$ cat src/rtl/scaler_pkg.sv
// scaler_pkg: shared state encoding, Q16.16 constants and helpers for the
// scaler line-buffer sequencing blocks.
package scaler_pkg;

    localparam int unsigned FRAC_BITS = 16;
    localparam logic [31:0] ONE       = 32'h0001_0000;

    typedef enum logic [2:0] {
        ST_IDLE   = 3'd0,
        ST_ARM    = 3'd1,
        ST_STREAM = 3'd2,
        ST_DONE   = 3'd3,
        ST_NEXT   = 3'd4
    } sched_state_e;

    // Ceiling log2, with CLOG2(0) = CLOG2(1) = 0.
    function automatic int unsigned CLOG2(input int unsigned value);
        int unsigned res;
        int unsigned v;
        res = 0;
        v   = (value > 0) ? value - 1 : 0;
        while (v > 0) begin
            res = res + 1;
            v   = v >> 1;
        end
        return res;
    endfunction

endpackage

$ cat src/rtl/scaler_credit_counter.sv
// scaler_credit_counter: saturating up/down credit counter for downstream slots.
// Ports: core_clk/core_rst_n, load (refill to CREDIT_MAX), dec (one slot used,
// only asserted while credit_ok), inc (one slot returned), credit_ok (credit != 0).
module scaler_credit_counter #(
    parameter int unsigned CREDIT_MAX      = 16,
    parameter int unsigned CREDIT_BITWIDTH = 5
) (
    input  logic core_clk,
    input  logic core_rst_n,
    input  logic load,
    input  logic dec,
    input  logic inc,
    output logic credit_ok
);

    localparam logic [CREDIT_BITWIDTH-1:0] MAX_VAL = CREDIT_BITWIDTH'(CREDIT_MAX);

    logic [CREDIT_BITWIDTH-1:0] credit;

    // A read and a return in the same cycle cancel; returns at full are dropped.
    always_ff @(posedge core_clk or negedge core_rst_n) begin
        if (!core_rst_n) begin
            credit <= MAX_VAL;
        end else if (load) begin
            credit <= MAX_VAL;
        end else if (dec && !inc) begin
            credit <= credit - CREDIT_BITWIDTH'(1);
        end else if (inc && !dec && (credit != MAX_VAL)) begin
            credit <= credit + CREDIT_BITWIDTH'(1);
        end
    end

    assign credit_ok = (credit != '0);

endmodule

$ cat src/rtl/scaler_vertical_scheduler.sv
// scaler_vertical_scheduler: per output row, picks the source row from a Q16.16
// phase accumulator and tells the line-buffer reader to stride, stream a row of
// window reads, or repeat the current window. Reads are throttled by credits.
// Ports: core_clk/core_rst_n; core_start + cfg_* (frame setup); reader side
// s_axis_connect_valid/ready, matrix_ram_read_stride/repeat/en/done;
// credit_return from the downstream filter; busy and frame_done status.
module scaler_vertical_scheduler
    import scaler_pkg::*;
#(
    parameter int unsigned DST_W_BITWIDTH  = 12,
    parameter int unsigned ROW_BITWIDTH    = 12,
    parameter int unsigned CREDIT_MAX      = 16,
    parameter int unsigned CREDIT_BITWIDTH = 5
) (
    input  logic                      core_clk,
    input  logic                      core_rst_n,
    input  logic                      core_start,
    input  logic [ROW_BITWIDTH-1:0]   cfg_src_height,
    input  logic [ROW_BITWIDTH-1:0]   cfg_dst_height,
    input  logic [DST_W_BITWIDTH-1:0] cfg_dst_width,
    input  logic [31:0]               cfg_step,
    input  logic [31:0]               cfg_phase_init,
    input  logic                      s_axis_connect_valid,
    output logic                      s_axis_connect_ready,
    output logic                      matrix_ram_read_stride,
    output logic                      matrix_ram_read_repeat,
    output logic                      matrix_ram_read_en,
    output logic                      matrix_ram_read_done,
    input  logic                      credit_return,
    output logic                      busy,
    output logic                      frame_done
);

    localparam int unsigned ROW_W1 = ROW_BITWIDTH + 1;

    sched_state_e              state;
    logic [ROW_BITWIDTH-1:0]   src_h_q;
    logic [ROW_BITWIDTH-1:0]   dst_h_q;
    logic [DST_W_BITWIDTH-1:0] dst_w_q;
    logic [31:0]               step_q;
    logic [31:0]               acc;
    logic [ROW_BITWIDTH-1:0]   target_q;
    logic [ROW_BITWIDTH-1:0]   cur_row;
    logic [ROW_BITWIDTH-1:0]   out_row;
    logic [DST_W_BITWIDTH-1:0] pix_cnt;

    logic                      credit_ok;
    logic                      start_c;
    logic                      handshake_c;
    logic                      read_c;
    logic [31:0]               acc_next;
    logic [ROW_BITWIDTH-1:0]   next_target;
    logic [ROW_W1-1:0]         row_after;

    // Integer part of the phase, clamped to the last source row.
    function automatic logic [ROW_BITWIDTH-1:0] clamp_row(
        input logic [15:0]             ip,
        input logic [ROW_BITWIDTH-1:0] src_h
    );
        logic [ROW_BITWIDTH-1:0] last;
        last = src_h - ROW_BITWIDTH'(1);
        if (32'(ip) > 32'(last)) begin
            return last;
        end
        return ROW_BITWIDTH'(ip);
    endfunction

    assign start_c     = (state == ST_IDLE) && core_start;
    assign handshake_c = s_axis_connect_ready && s_axis_connect_valid;
    assign read_c      = (state == ST_STREAM) && credit_ok;
    assign acc_next    = acc + step_q;
    assign next_target = clamp_row(acc_next[31:FRAC_BITS], src_h_q);
    assign row_after   = {1'b0, out_row} + ROW_W1'(1);

    // Stride decision seen by the reader at the connect handshake.
    assign matrix_ram_read_stride = (target_q > cur_row);
    assign matrix_ram_read_en     = read_c;

    scaler_credit_counter #(
        .CREDIT_MAX      (CREDIT_MAX),
        .CREDIT_BITWIDTH (CREDIT_BITWIDTH)
    ) u_credit (
        .core_clk   (core_clk),
        .core_rst_n (core_rst_n),
        .load       (start_c),
        .dec        (read_c),
        .inc        (credit_return),
        .credit_ok  (credit_ok)
    );

    // Row sequencer: connect decision, row streaming, phase advance.
    always_ff @(posedge core_clk or negedge core_rst_n) begin
        if (!core_rst_n) begin
            state                  <= ST_IDLE;
            src_h_q                <= '0;
            dst_h_q                <= '0;
            dst_w_q                <= '0;
            step_q                 <= '0;
            acc                    <= '0;
            target_q               <= '0;
            cur_row                <= '0;
            out_row                <= '0;
            pix_cnt                <= '0;
            s_axis_connect_ready   <= 1'b0;
            matrix_ram_read_repeat <= 1'b0;
            matrix_ram_read_done   <= 1'b0;
            busy                   <= 1'b0;
            frame_done             <= 1'b0;
        end else begin
            matrix_ram_read_done <= 1'b0;
            frame_done           <= 1'b0;
            case (state)
                ST_IDLE: begin
                    if (core_start) begin
                        src_h_q  <= cfg_src_height;
                        dst_h_q  <= cfg_dst_height;
                        dst_w_q  <= cfg_dst_width;
                        step_q   <= cfg_step;
                        acc      <= cfg_phase_init;
                        target_q <= clamp_row(cfg_phase_init[31:FRAC_BITS], cfg_src_height);
                        cur_row  <= '0;
                        out_row  <= '0;
                        if ((cfg_dst_height == '0) || (cfg_dst_width == '0)) begin
                            frame_done <= 1'b1;
                        end else begin
                            state                <= ST_ARM;
                            s_axis_connect_ready <= 1'b1;
                            busy                 <= 1'b1;
                        end
                    end
                end
                ST_ARM: begin
                    if (handshake_c) begin
                        if (matrix_ram_read_stride) begin
                            cur_row <= cur_row + ROW_BITWIDTH'(1);
                        end else begin
                            state                <= ST_STREAM;
                            s_axis_connect_ready <= 1'b0;
                            pix_cnt              <= dst_w_q;
                        end
                    end
                end
                ST_STREAM: begin
                    if (read_c) begin
                        pix_cnt <= pix_cnt - DST_W_BITWIDTH'(1);
                        if (pix_cnt == DST_W_BITWIDTH'(1)) begin
                            state                  <= ST_DONE;
                            matrix_ram_read_done   <= 1'b1;
                            // Decided early so it holds through DONE and NEXT.
                            matrix_ram_read_repeat <= (row_after < {1'b0, dst_h_q}) &&
                                                      (next_target == cur_row);
                        end
                    end
                end
                ST_DONE: begin
                    acc      <= acc_next;
                    target_q <= next_target;
                    out_row  <= out_row + ROW_BITWIDTH'(1);
                    state    <= ST_NEXT;
                end
                ST_NEXT: begin
                    matrix_ram_read_repeat <= 1'b0;
                    if (out_row >= dst_h_q) begin
                        state      <= ST_IDLE;
                        busy       <= 1'b0;
                        frame_done <= 1'b1;
                    end else begin
                        state                <= ST_ARM;
                        s_axis_connect_ready <= 1'b1;
                        if (!matrix_ram_read_repeat) begin
                            cur_row <= cur_row + ROW_BITWIDTH'(1);
                        end
                    end
                end
                default: begin
                    state <= ST_IDLE;
                end
            endcase
        end
    end

endmodule

$ cat config.mk
export PLATFORM = asap7
export DESIGN_NAME = scaler_vertical_scheduler
export DESIGN_NICKNAME = d
export VERILOG_FILES = /design/src/rtl/scaler_pkg.sv /design/src/rtl/scaler_credit_counter.sv /design/src/rtl/scaler_vertical_scheduler.sv
export SDC_FILE = /design/constraint.sdc
export NUM_CORES = 1
export LEC_CHECK = 0
export BUFFER_PORTS_ARGS = -buffer_cell BUFx2_ASAP7_75t_R
export CORE_MARGIN = 1
export CORE_UTILIZATION = 40
export CORNER = BC
export DETAILED_ROUTE_END_ITERATION = 8
export HOLD_SLACK_MARGIN = 12.0
export PLACE_DENSITY = 0.57
export SETUP_SLACK_MARGIN = 15.0
export SLEW_MARGIN = 20
export SYNTH_ARGS = -nofsm -noshare
export SYNTH_HDL_FRONTEND = slang
export SYNTH_HIERARCHICAL = 1
export SYNTH_MINIMUM_KEEP_SIZE = 0
export SYNTH_SLANG_ARGS = --single-unit
$ cat constraint.sdc
# times in ps, capacitances in fF
create_clock -name core_clk -period 795 [get_ports core_clk]
set_clock_uncertainty 15 [all_clocks]
set_input_delay 79.5 -clock core_clk [delete_from_list [all_inputs] [get_ports core_clk]]
set_output_delay 79.5 -clock core_clk [all_outputs]
set_load 2 [all_outputs]
==> results of run 1 <==
-- logic make-up (layout without fill, tap and decap cells) --
logic type               after synthesis  after routing  synth area share (%)
AO/OA/AOI/OAI                        536            536                 29.51
XOR/XNOR                             126            126                 9.465
adder cells (fa/ha/maj)               32             32                 2.062
buffers and inverters                229            321                 6.308
flip-flops                           161            161                 28.48
other                                  2            161               0.04083
AND/OR/NAND/NOR                      545            545                 24.13
-- routing by layer --
metal,routed length [µm],vias to the layer above,part of all wire [%],track usage (%)
M2,2189,9684,39,24.24
M6,0,2,0,0
M5,177,2,3.2,2.888
M4,496,124,8.9,2.978
M3,2696,1032,48,20.78
M1,-,6236,-,-
M7,0,-,0,0
-- report_power, final --
group / switching [mW] / total, mW / internal [mW]
clock network: 0.166 / 0.375 / 0.209
registers: 0.229 / 0.702 / 0.474
logic: 1.27 / 2.45 / 1.19
-- cells in the final DEF, fill, tap and decap left out, drive strengths merged, types with 35 or more instances in the layout --
cell         n
BUF        182
AO21       174
DFFASRHQN  161
TIEHI      161
INV        131
NOR2       111
NAND2       92
AND2        77
XNOR2       72
AO221       63
AND3        62
OA21        56
XOR2        54
OAI21       50
AND4        48
OR3         41
OA211       38
OR2         35
-- worst reg2reg max path, stage delays in order (launching register included) --
cell,delay (ps)
DFFASRHQNx1,72
XNOR2x1,35
OR4x1,32
OR3x1,31
OA211x2,35
NAND3x1,18
AND4x1,25
AND5x2,31
AND5x2,31
NOR3x2,23
OAI21x1,71
OA211x2,41
XNOR2x1,17
AND5x1,31
AO21x2,15
-- layout make-up --
type | instances | area share [%]
clock buffer | 17 | 2.218
clock inverter | 15 | 1.371
inverter | 124 | 2.279
multi-input combinational | 1239 | 58.36
sequential | 161 | 25.51
tap | 170 | 2.072
tie | 161 | 2.944
timing repair buffer | 165 | 5.241
-- path summary, 6_finish.rpt --
kind,from,end,slack (ps),cells after the start
setup / recovery,step_q[15]$_DFFE_PN0P_,matrix_ram_read_repeat$_DFFE_PN0P_,255,14
hold / removal,cfg_step[26],step_q[26]$_DFFE_PN0P_,16,2
setup reg to reg,step_q[15]$_DFFE_PN0P_,matrix_ram_read_repeat$_DFFE_PN0P_,255,14
hold reg to reg,pix_cnt[5]$_DFFE_PN0P_,pix_cnt[5]$_DFFE_PN0P_,28,1
max in group asynchronous,core_rst_n,acc[18]$_DFFE_PN0P_,591,3
min in group asynchronous,core_rst_n,step_q[27]$_DFFE_PN0P_,17,1
==> results.toml, run 1 <==
[yosys]
synth_area_leader_cell = "DFFASRHQNx1"
async_flop_share_pct = 100.0
yosys.cell_count.top_type = "AO21x1"
avgSynthCellArea_um2 = 0.1314
ys_warn_count = 33
yosysTopAreaCellShare_pct = 28.48
syn-cell-area_um2 = 214.3
synth.area.top_cells = "DFFASRHQNx1 (28%), AO21x1 (7.0%), XNOR2x2 (5.0%), NOR2x1 (4.5%), AO221x1 (4.3%)"
yosysUniqueCellTypes = 50
ys_ff_latch = 161
seq_area_frac_synth_pct = 28.48
ys_dominant_reg_cell = "DFFASRHQNx1"
synth_common_cells = "AO21x1 (171), DFFASRHQNx1 (161), INVx1 (124), NOR2x1 (111), BUFx2 (93)"
syn_inst = 1631

[layout]
fin_nets = 1977
seqCellArea_um2 = 61.03
stdcell_area_um2 = 239.2
fillers = 2725
syn2layout_area_growth_pct = 11.66
utilization_pct = 45.10
diodes = 0
multi_input_area_um2 = 139.6
reg_top3 = "acc (32), step_q (32)"
drive_above_1_share_pct = 31.77
final_cells = 2052

[detailed_routing]
ant_nets = 0
wire_per_inst_um = 2.710
dr_total_vias = 17080
drt_iter0_drc = 479
firstDrtPassIters = 6
drc_errors = 0
vias_per_cell = 8.324
wirelength_mm = 5.560

[sta]
finalSetupTns_ps = 0
worst_slack_ps = 255.1
period_minus_slack_ps = 539.9
finalSetupViolCount = 0
tightest_slew_ps = 218.7
worst_hold_slack_ps = 15.88
slew_viol_final = 0
period_share_pct = 67.91
hold_viol = 0
relSlewSlack_pct = 31.67
max_freq_mhz = 1852
rsz0062_at_grt = "no"

[floorplanning]
num_rows = 85
io_pins = 112
core_area_um2 = 530.4
die_x_um = 25.14
initial_core_util_pct = 40.40
die_h_um = 25.14
die_area_um2 = 632.2

[placement]
gp_congestion = 0.5981
placed_area_um2 = 227.1
place_ws_ps = 267.0
port_buffers = 111
dpl.hpwl_mm = 4.185
dpl.cell_count = 1975

[power_and_ir_drop]
power_density_mw_per_mm2 = 14760
finalPower_mw = 3.532
peakVddDrop_uv = 3591
leakagePower_nw = 132.3

[critical_path]
cp_num_buf_inv = 0
slowest_delay_ps = 72
worstPathRequired_ps = 827
worstSetupStartpointType = "flop"
crit_chain = "XNOR2x1 -> OR4x1 -> OR3x1 -> OA211x2 -> NAND3x1 -> AND4x1 -> AND5x2 -> AND5x2 -> NOR3x2 -> OAI21x1 -> OA211x2 -> XNOR2x1 -> AND5x1 -> AO21x2"
critPathTopFamily = "simple AND/OR/NAND/NOR gates"
slowest_stage = "DFFASRHQNx1"
worstSetupPathType = "flop to flop"
arrival_ps = 572
setup.worst_path.end_class = "flop"
cp_max_fo = 23

[global_route]
grt_max_degree = 107
grt_usage_pct = 10.42
grt_pass1_vias = 14850
grt-ovfl-total = 0
grt_pass1_wl_mm = 8.286

[clocking]
cts_resized = 0
cts-root-buf = "BUFx8"
tritoncts = "done"
clkTransAtPathRegs_ps = 12
cts_num_sinks = 161
cts_max_level = 4
cts_hold_buf = 43
clockBufferDepth = 2
postCtsSetupBuffers = 0
cts_buffers = 17
insertion_delay_ps = 65

[worst_hold_path]
min_path_type = "primary input to flop"

[flow_run]
drv_cap = 0

[outcome]
outcome = "finished clean"
No activity file was read; power rests on OpenSTA's default activity.
==> run 2, diff against run 1 <==
Settings changed: ABC_AREA from default to 1, PLACE_DENSITY 0.57 to 0.59.
Clock period 795 ps to 430 ps, I/O delays scaled along.
==> run 2 against run 1 <==
Net effect:
- the run now ends with setup timing unresolved
- first-iteration DRC count is 25% lower
- die area shrank 4.7%
- sequential share of layout area fell by 1.9 points
- sequential power up 64%
- critical endpoint unchanged
- largest cell class unchanged
- largest power group unchanged
==> results.toml, run 2 <==
[sta]
period_minus_slack_ps = 440.6
period_share_pct = 102.5
worst_slack_ps = -10.59
tightest_slew_ps = 221.0
rsz0062_at_grt = "yes"
relSlewSlack_pct = 30.94
finalSetupTns_ps = -10.59
slew_viol_final = 0
finalSetupViolCount = 1
hold_viol = 0
max_freq_mhz = 2270
worst_hold_slack_ps = 14.61

[placement]
dpl.hpwl_mm = 3.990
port_buffers = 111
place_ws_ps = 4.265
placed_area_um2 = 224.5
gp_congestion = 0.5974

[yosys]
ys_ff_latch = 161
synth_area_leader_cell = "DFFASRHQNx1"
synth.area.top_cells = "DFFASRHQNx1 (30%), NOR2x1 (8.3%), OAI21x1 (8.1%), NAND2x1 (7.2%), AO21x1 (6.8%)"
ys_dominant_reg_cell = "DFFASRHQNx1"
yosysTopAreaCellShare_pct = 30.03
ys_warn_count = 33
avgSynthCellArea_um2 = 0.1225
syn-cell-area_um2 = 203.2
synth_common_cells = "INVx1 (239), NOR2x1 (193), NAND2x1 (167), DFFASRHQNx1 (161), AO21x1 (158)"
syn_inst = 1659
async_flop_share_pct = 100.0
yosysUniqueCellTypes = 44
seq_area_frac_synth_pct = 30.03
yosys.cell_count.top_type = "INVx1"

[power_and_ir_drop]
pwr-share-comb_pct = 71.0
power_density_mw_per_mm2 = 25110
clock_power_share_pct = 11.3
internal-power_mw = 3.321
p_sw_mw = 3.165
leakagePower_nw = 143.8
pwr-share-seq_pct = 17.7
peakVddDrop_uv = 6953
p_sw_share_pct = 48.80

[global_route]
use_m4_pct = 2.378
grt_pass1_vias = 15820
grt_usage_pct = 10.77
grt-busiest-layer = "M2"
grt_use_m3_pct = 22.77
globalRoutem2Util_pct = 24.45
grt-ovfl-total = 0
grt_pass1_wl_mm = 8.243
grt_max_degree = 60

[layout]
diodes = 0
fillers = 2715
fin_nets = 2402
drive_above_1_share_pct = 34.55
final_cell_mix = "BUFx2 (442), INVx1 (239), NOR2x1 (192)"
stdcell_area_um2 = 258.2
reg_top3 = "acc (32), step_q (32)"
final_common_cell = "BUFx2"
syn2layout_area_growth_pct = 27.07

[flow_run]
drv_cap = 0

[floorplanning]
die_area_um2 = 602.2
io_pins = 112
core_area_um2 = 503.4
initial_core_util_pct = 40.37
die_x_um = 24.54
num_rows = 83
die_h_um = 24.54

[clocking]
clockBufferDepth = 2
cts_max_level = 4
tritoncts = "done"
cts_num_sinks = 161
clkTransAtPathRegs_ps = 12
insertion_delay_ps = 66
cts-root-buf = "BUFx8"
cts_buffers = 17

[worst_hold_path]
min_path_type = "primary input to flop"
hp-start = "cfg_phase_init[16]"

[detailed_routing]
drt_iter0_drc = 358
vias_per_cell = 6.889
wire_per_inst_um = 2.152
ant_nets = 0
wirelength_mm = 5.322
dr_total_vias = 17040
firstDrtPassIters = 4
drc_errors = 0

[critical_path]
worstSetupPathType = "flop to flop"
worstPathRequired_ps = 459
rr_startpoint = "step_q[3]$_DFFE_PN0P_"
crit_path_start = "step_q[3]$_DFFE_PN0P_"
cp_max_fo = 10
worstSetupStartpointType = "flop"
setup.worst_path.end_class = "flop"
arrival_ps = 469

[outcome]
outcome = "finished with violations"
violations = "setup timing"
[run 2: cell types whose count changed in the layout (fill, tap and decap cells not counted), sizes merged, moves of 25 or more]
| cell | previous run | this run |
|---|---|---|
| NAND2 | 92 | 173 |
| INV | 131 | 249 |
| BUF | 182 | 541 |
| OAI21 | 50 | 141 |
| XNOR2 | 72 | 20 |
| AOI21 | 27 | 92 |
| AO221 | 63 | 15 |
| OR3 | 41 | 5 |
| OA211 | 38 | 12 |
| NOR2 | 111 | 195 |
| AND4 | 48 | 6 |
| OR2 | 35 | 10 |
| OR4 | 31 | 5 |
[run 2: power groups by stage]
stage,Combinational (mW),Clock [mW],Sequential [mW]
final,4.61,0.732,1.15
after global routing,4.80,0.760,1.16
after CTS,4.52,0.741,1.15
after detailed placement,4.29,0,1.16
after global placement,4.27,0,1.16
after floorplan,3.71,0,1.13
[run 2: final timing paths]
path | to | slack [ps] | cells after the start
worst max-delay path | matrix_ram_read_repeat$_DFFE_PN0P_ | -11 | 23
worst min-delay path | target_q[0]$_DFFE_PN0P_ | 15 | 5
worst max register to register | matrix_ram_read_repeat$_DFFE_PN0P_ | -11 | 23
worst min register to register | busy$_DFFE_PN0P_ | 25 | 1
max in group asynchronous | dst_h_q[3]$_DFFE_PN0P_ | 289 | 6
min in group asynchronous | acc[24]$_DFFE_PN0P_ | 22 | 5
[run 2: cell families after synthesis]
| kind of cell | after synthesis | share of synthesized area [%] |
|---|---|---|
| DFF | 161 | 30.03 |
| buffers and inverters | 303 | 7.518 |
| AOI/OAI and AO/OA | 534 | 28.79 |
| and+or+nand+nor | 558 | 25.67 |
| adders and majority gates | 10 | 0.7533 |
| xor gates and xnor gates | 91 | 7.196 |
| other | 2 | 0.04304 |
[run 2: cell type report]
class                      count  area [µm²]  area share [%]
clock buffer                  25       6.838           2.648
tie                          161       7.042           2.727
timing repair buffer         516       39.47           15.28
inverter                     244       10.76           4.167
sequential                   161       61.03           23.63
tap                          166       4.841           1.874
multi-input combinational   1193       127.2           49.24
clock inverter                 7       1.108          0.4291
[run 2: repair_timing]
item	4_1_cts	5_1_grt
resized for setup	2	5
setup buffers	2	11
hold buffers	322	9
hold endpoints to repair	173	12
endpoints found under the setup margin	10	13
gates cloned	0	1
pin swaps	5	12
[run 2: per-layer routing]
layer	wire [µm]	part of all wire, %
M2	2007	38
M3	2761	52
M4	413	7.8
M5	139	2.6
M6	0	0
M7	0	0
[run 2: stage by stage]
| step | util (%) | power (mW) | std cells |
|---|---|---|---|
| floorplan | - | 4.839 | 1818 |
| global placement | 44.60 | 5.423 | 2096 |
| detailed placement | 44.60 | 5.446 | 2096 |
| CTS | 50.91 | 6.405 | 2452 |
| global route | 51.30 | 6.728 | 2473 |
| finish | 51.30 | 6.486 | 2473 |
[run 2: critical path, stage by stage, from the launching register on]
cell and delay (ps):
DFFASRHQNx1 52, BUFx3 21, XNOR2x2 24, NOR2x1 14, AOI21x1 22, OAI21x1 22
AOI21x1 17, XNOR2x2 29, INVx1 14, NAND2x1 10, AND3x1 21, OAI21x1 10
NOR2x1 10, NAND2x1 10, NOR2x2 12, AOI21x1 17, BUFx6f 22, NAND2x2 15
AOI21x1 9, NOR2x1 10, NAND2x1 8, NOR2x1 9, NAND2x1 9, OAI21x1 9
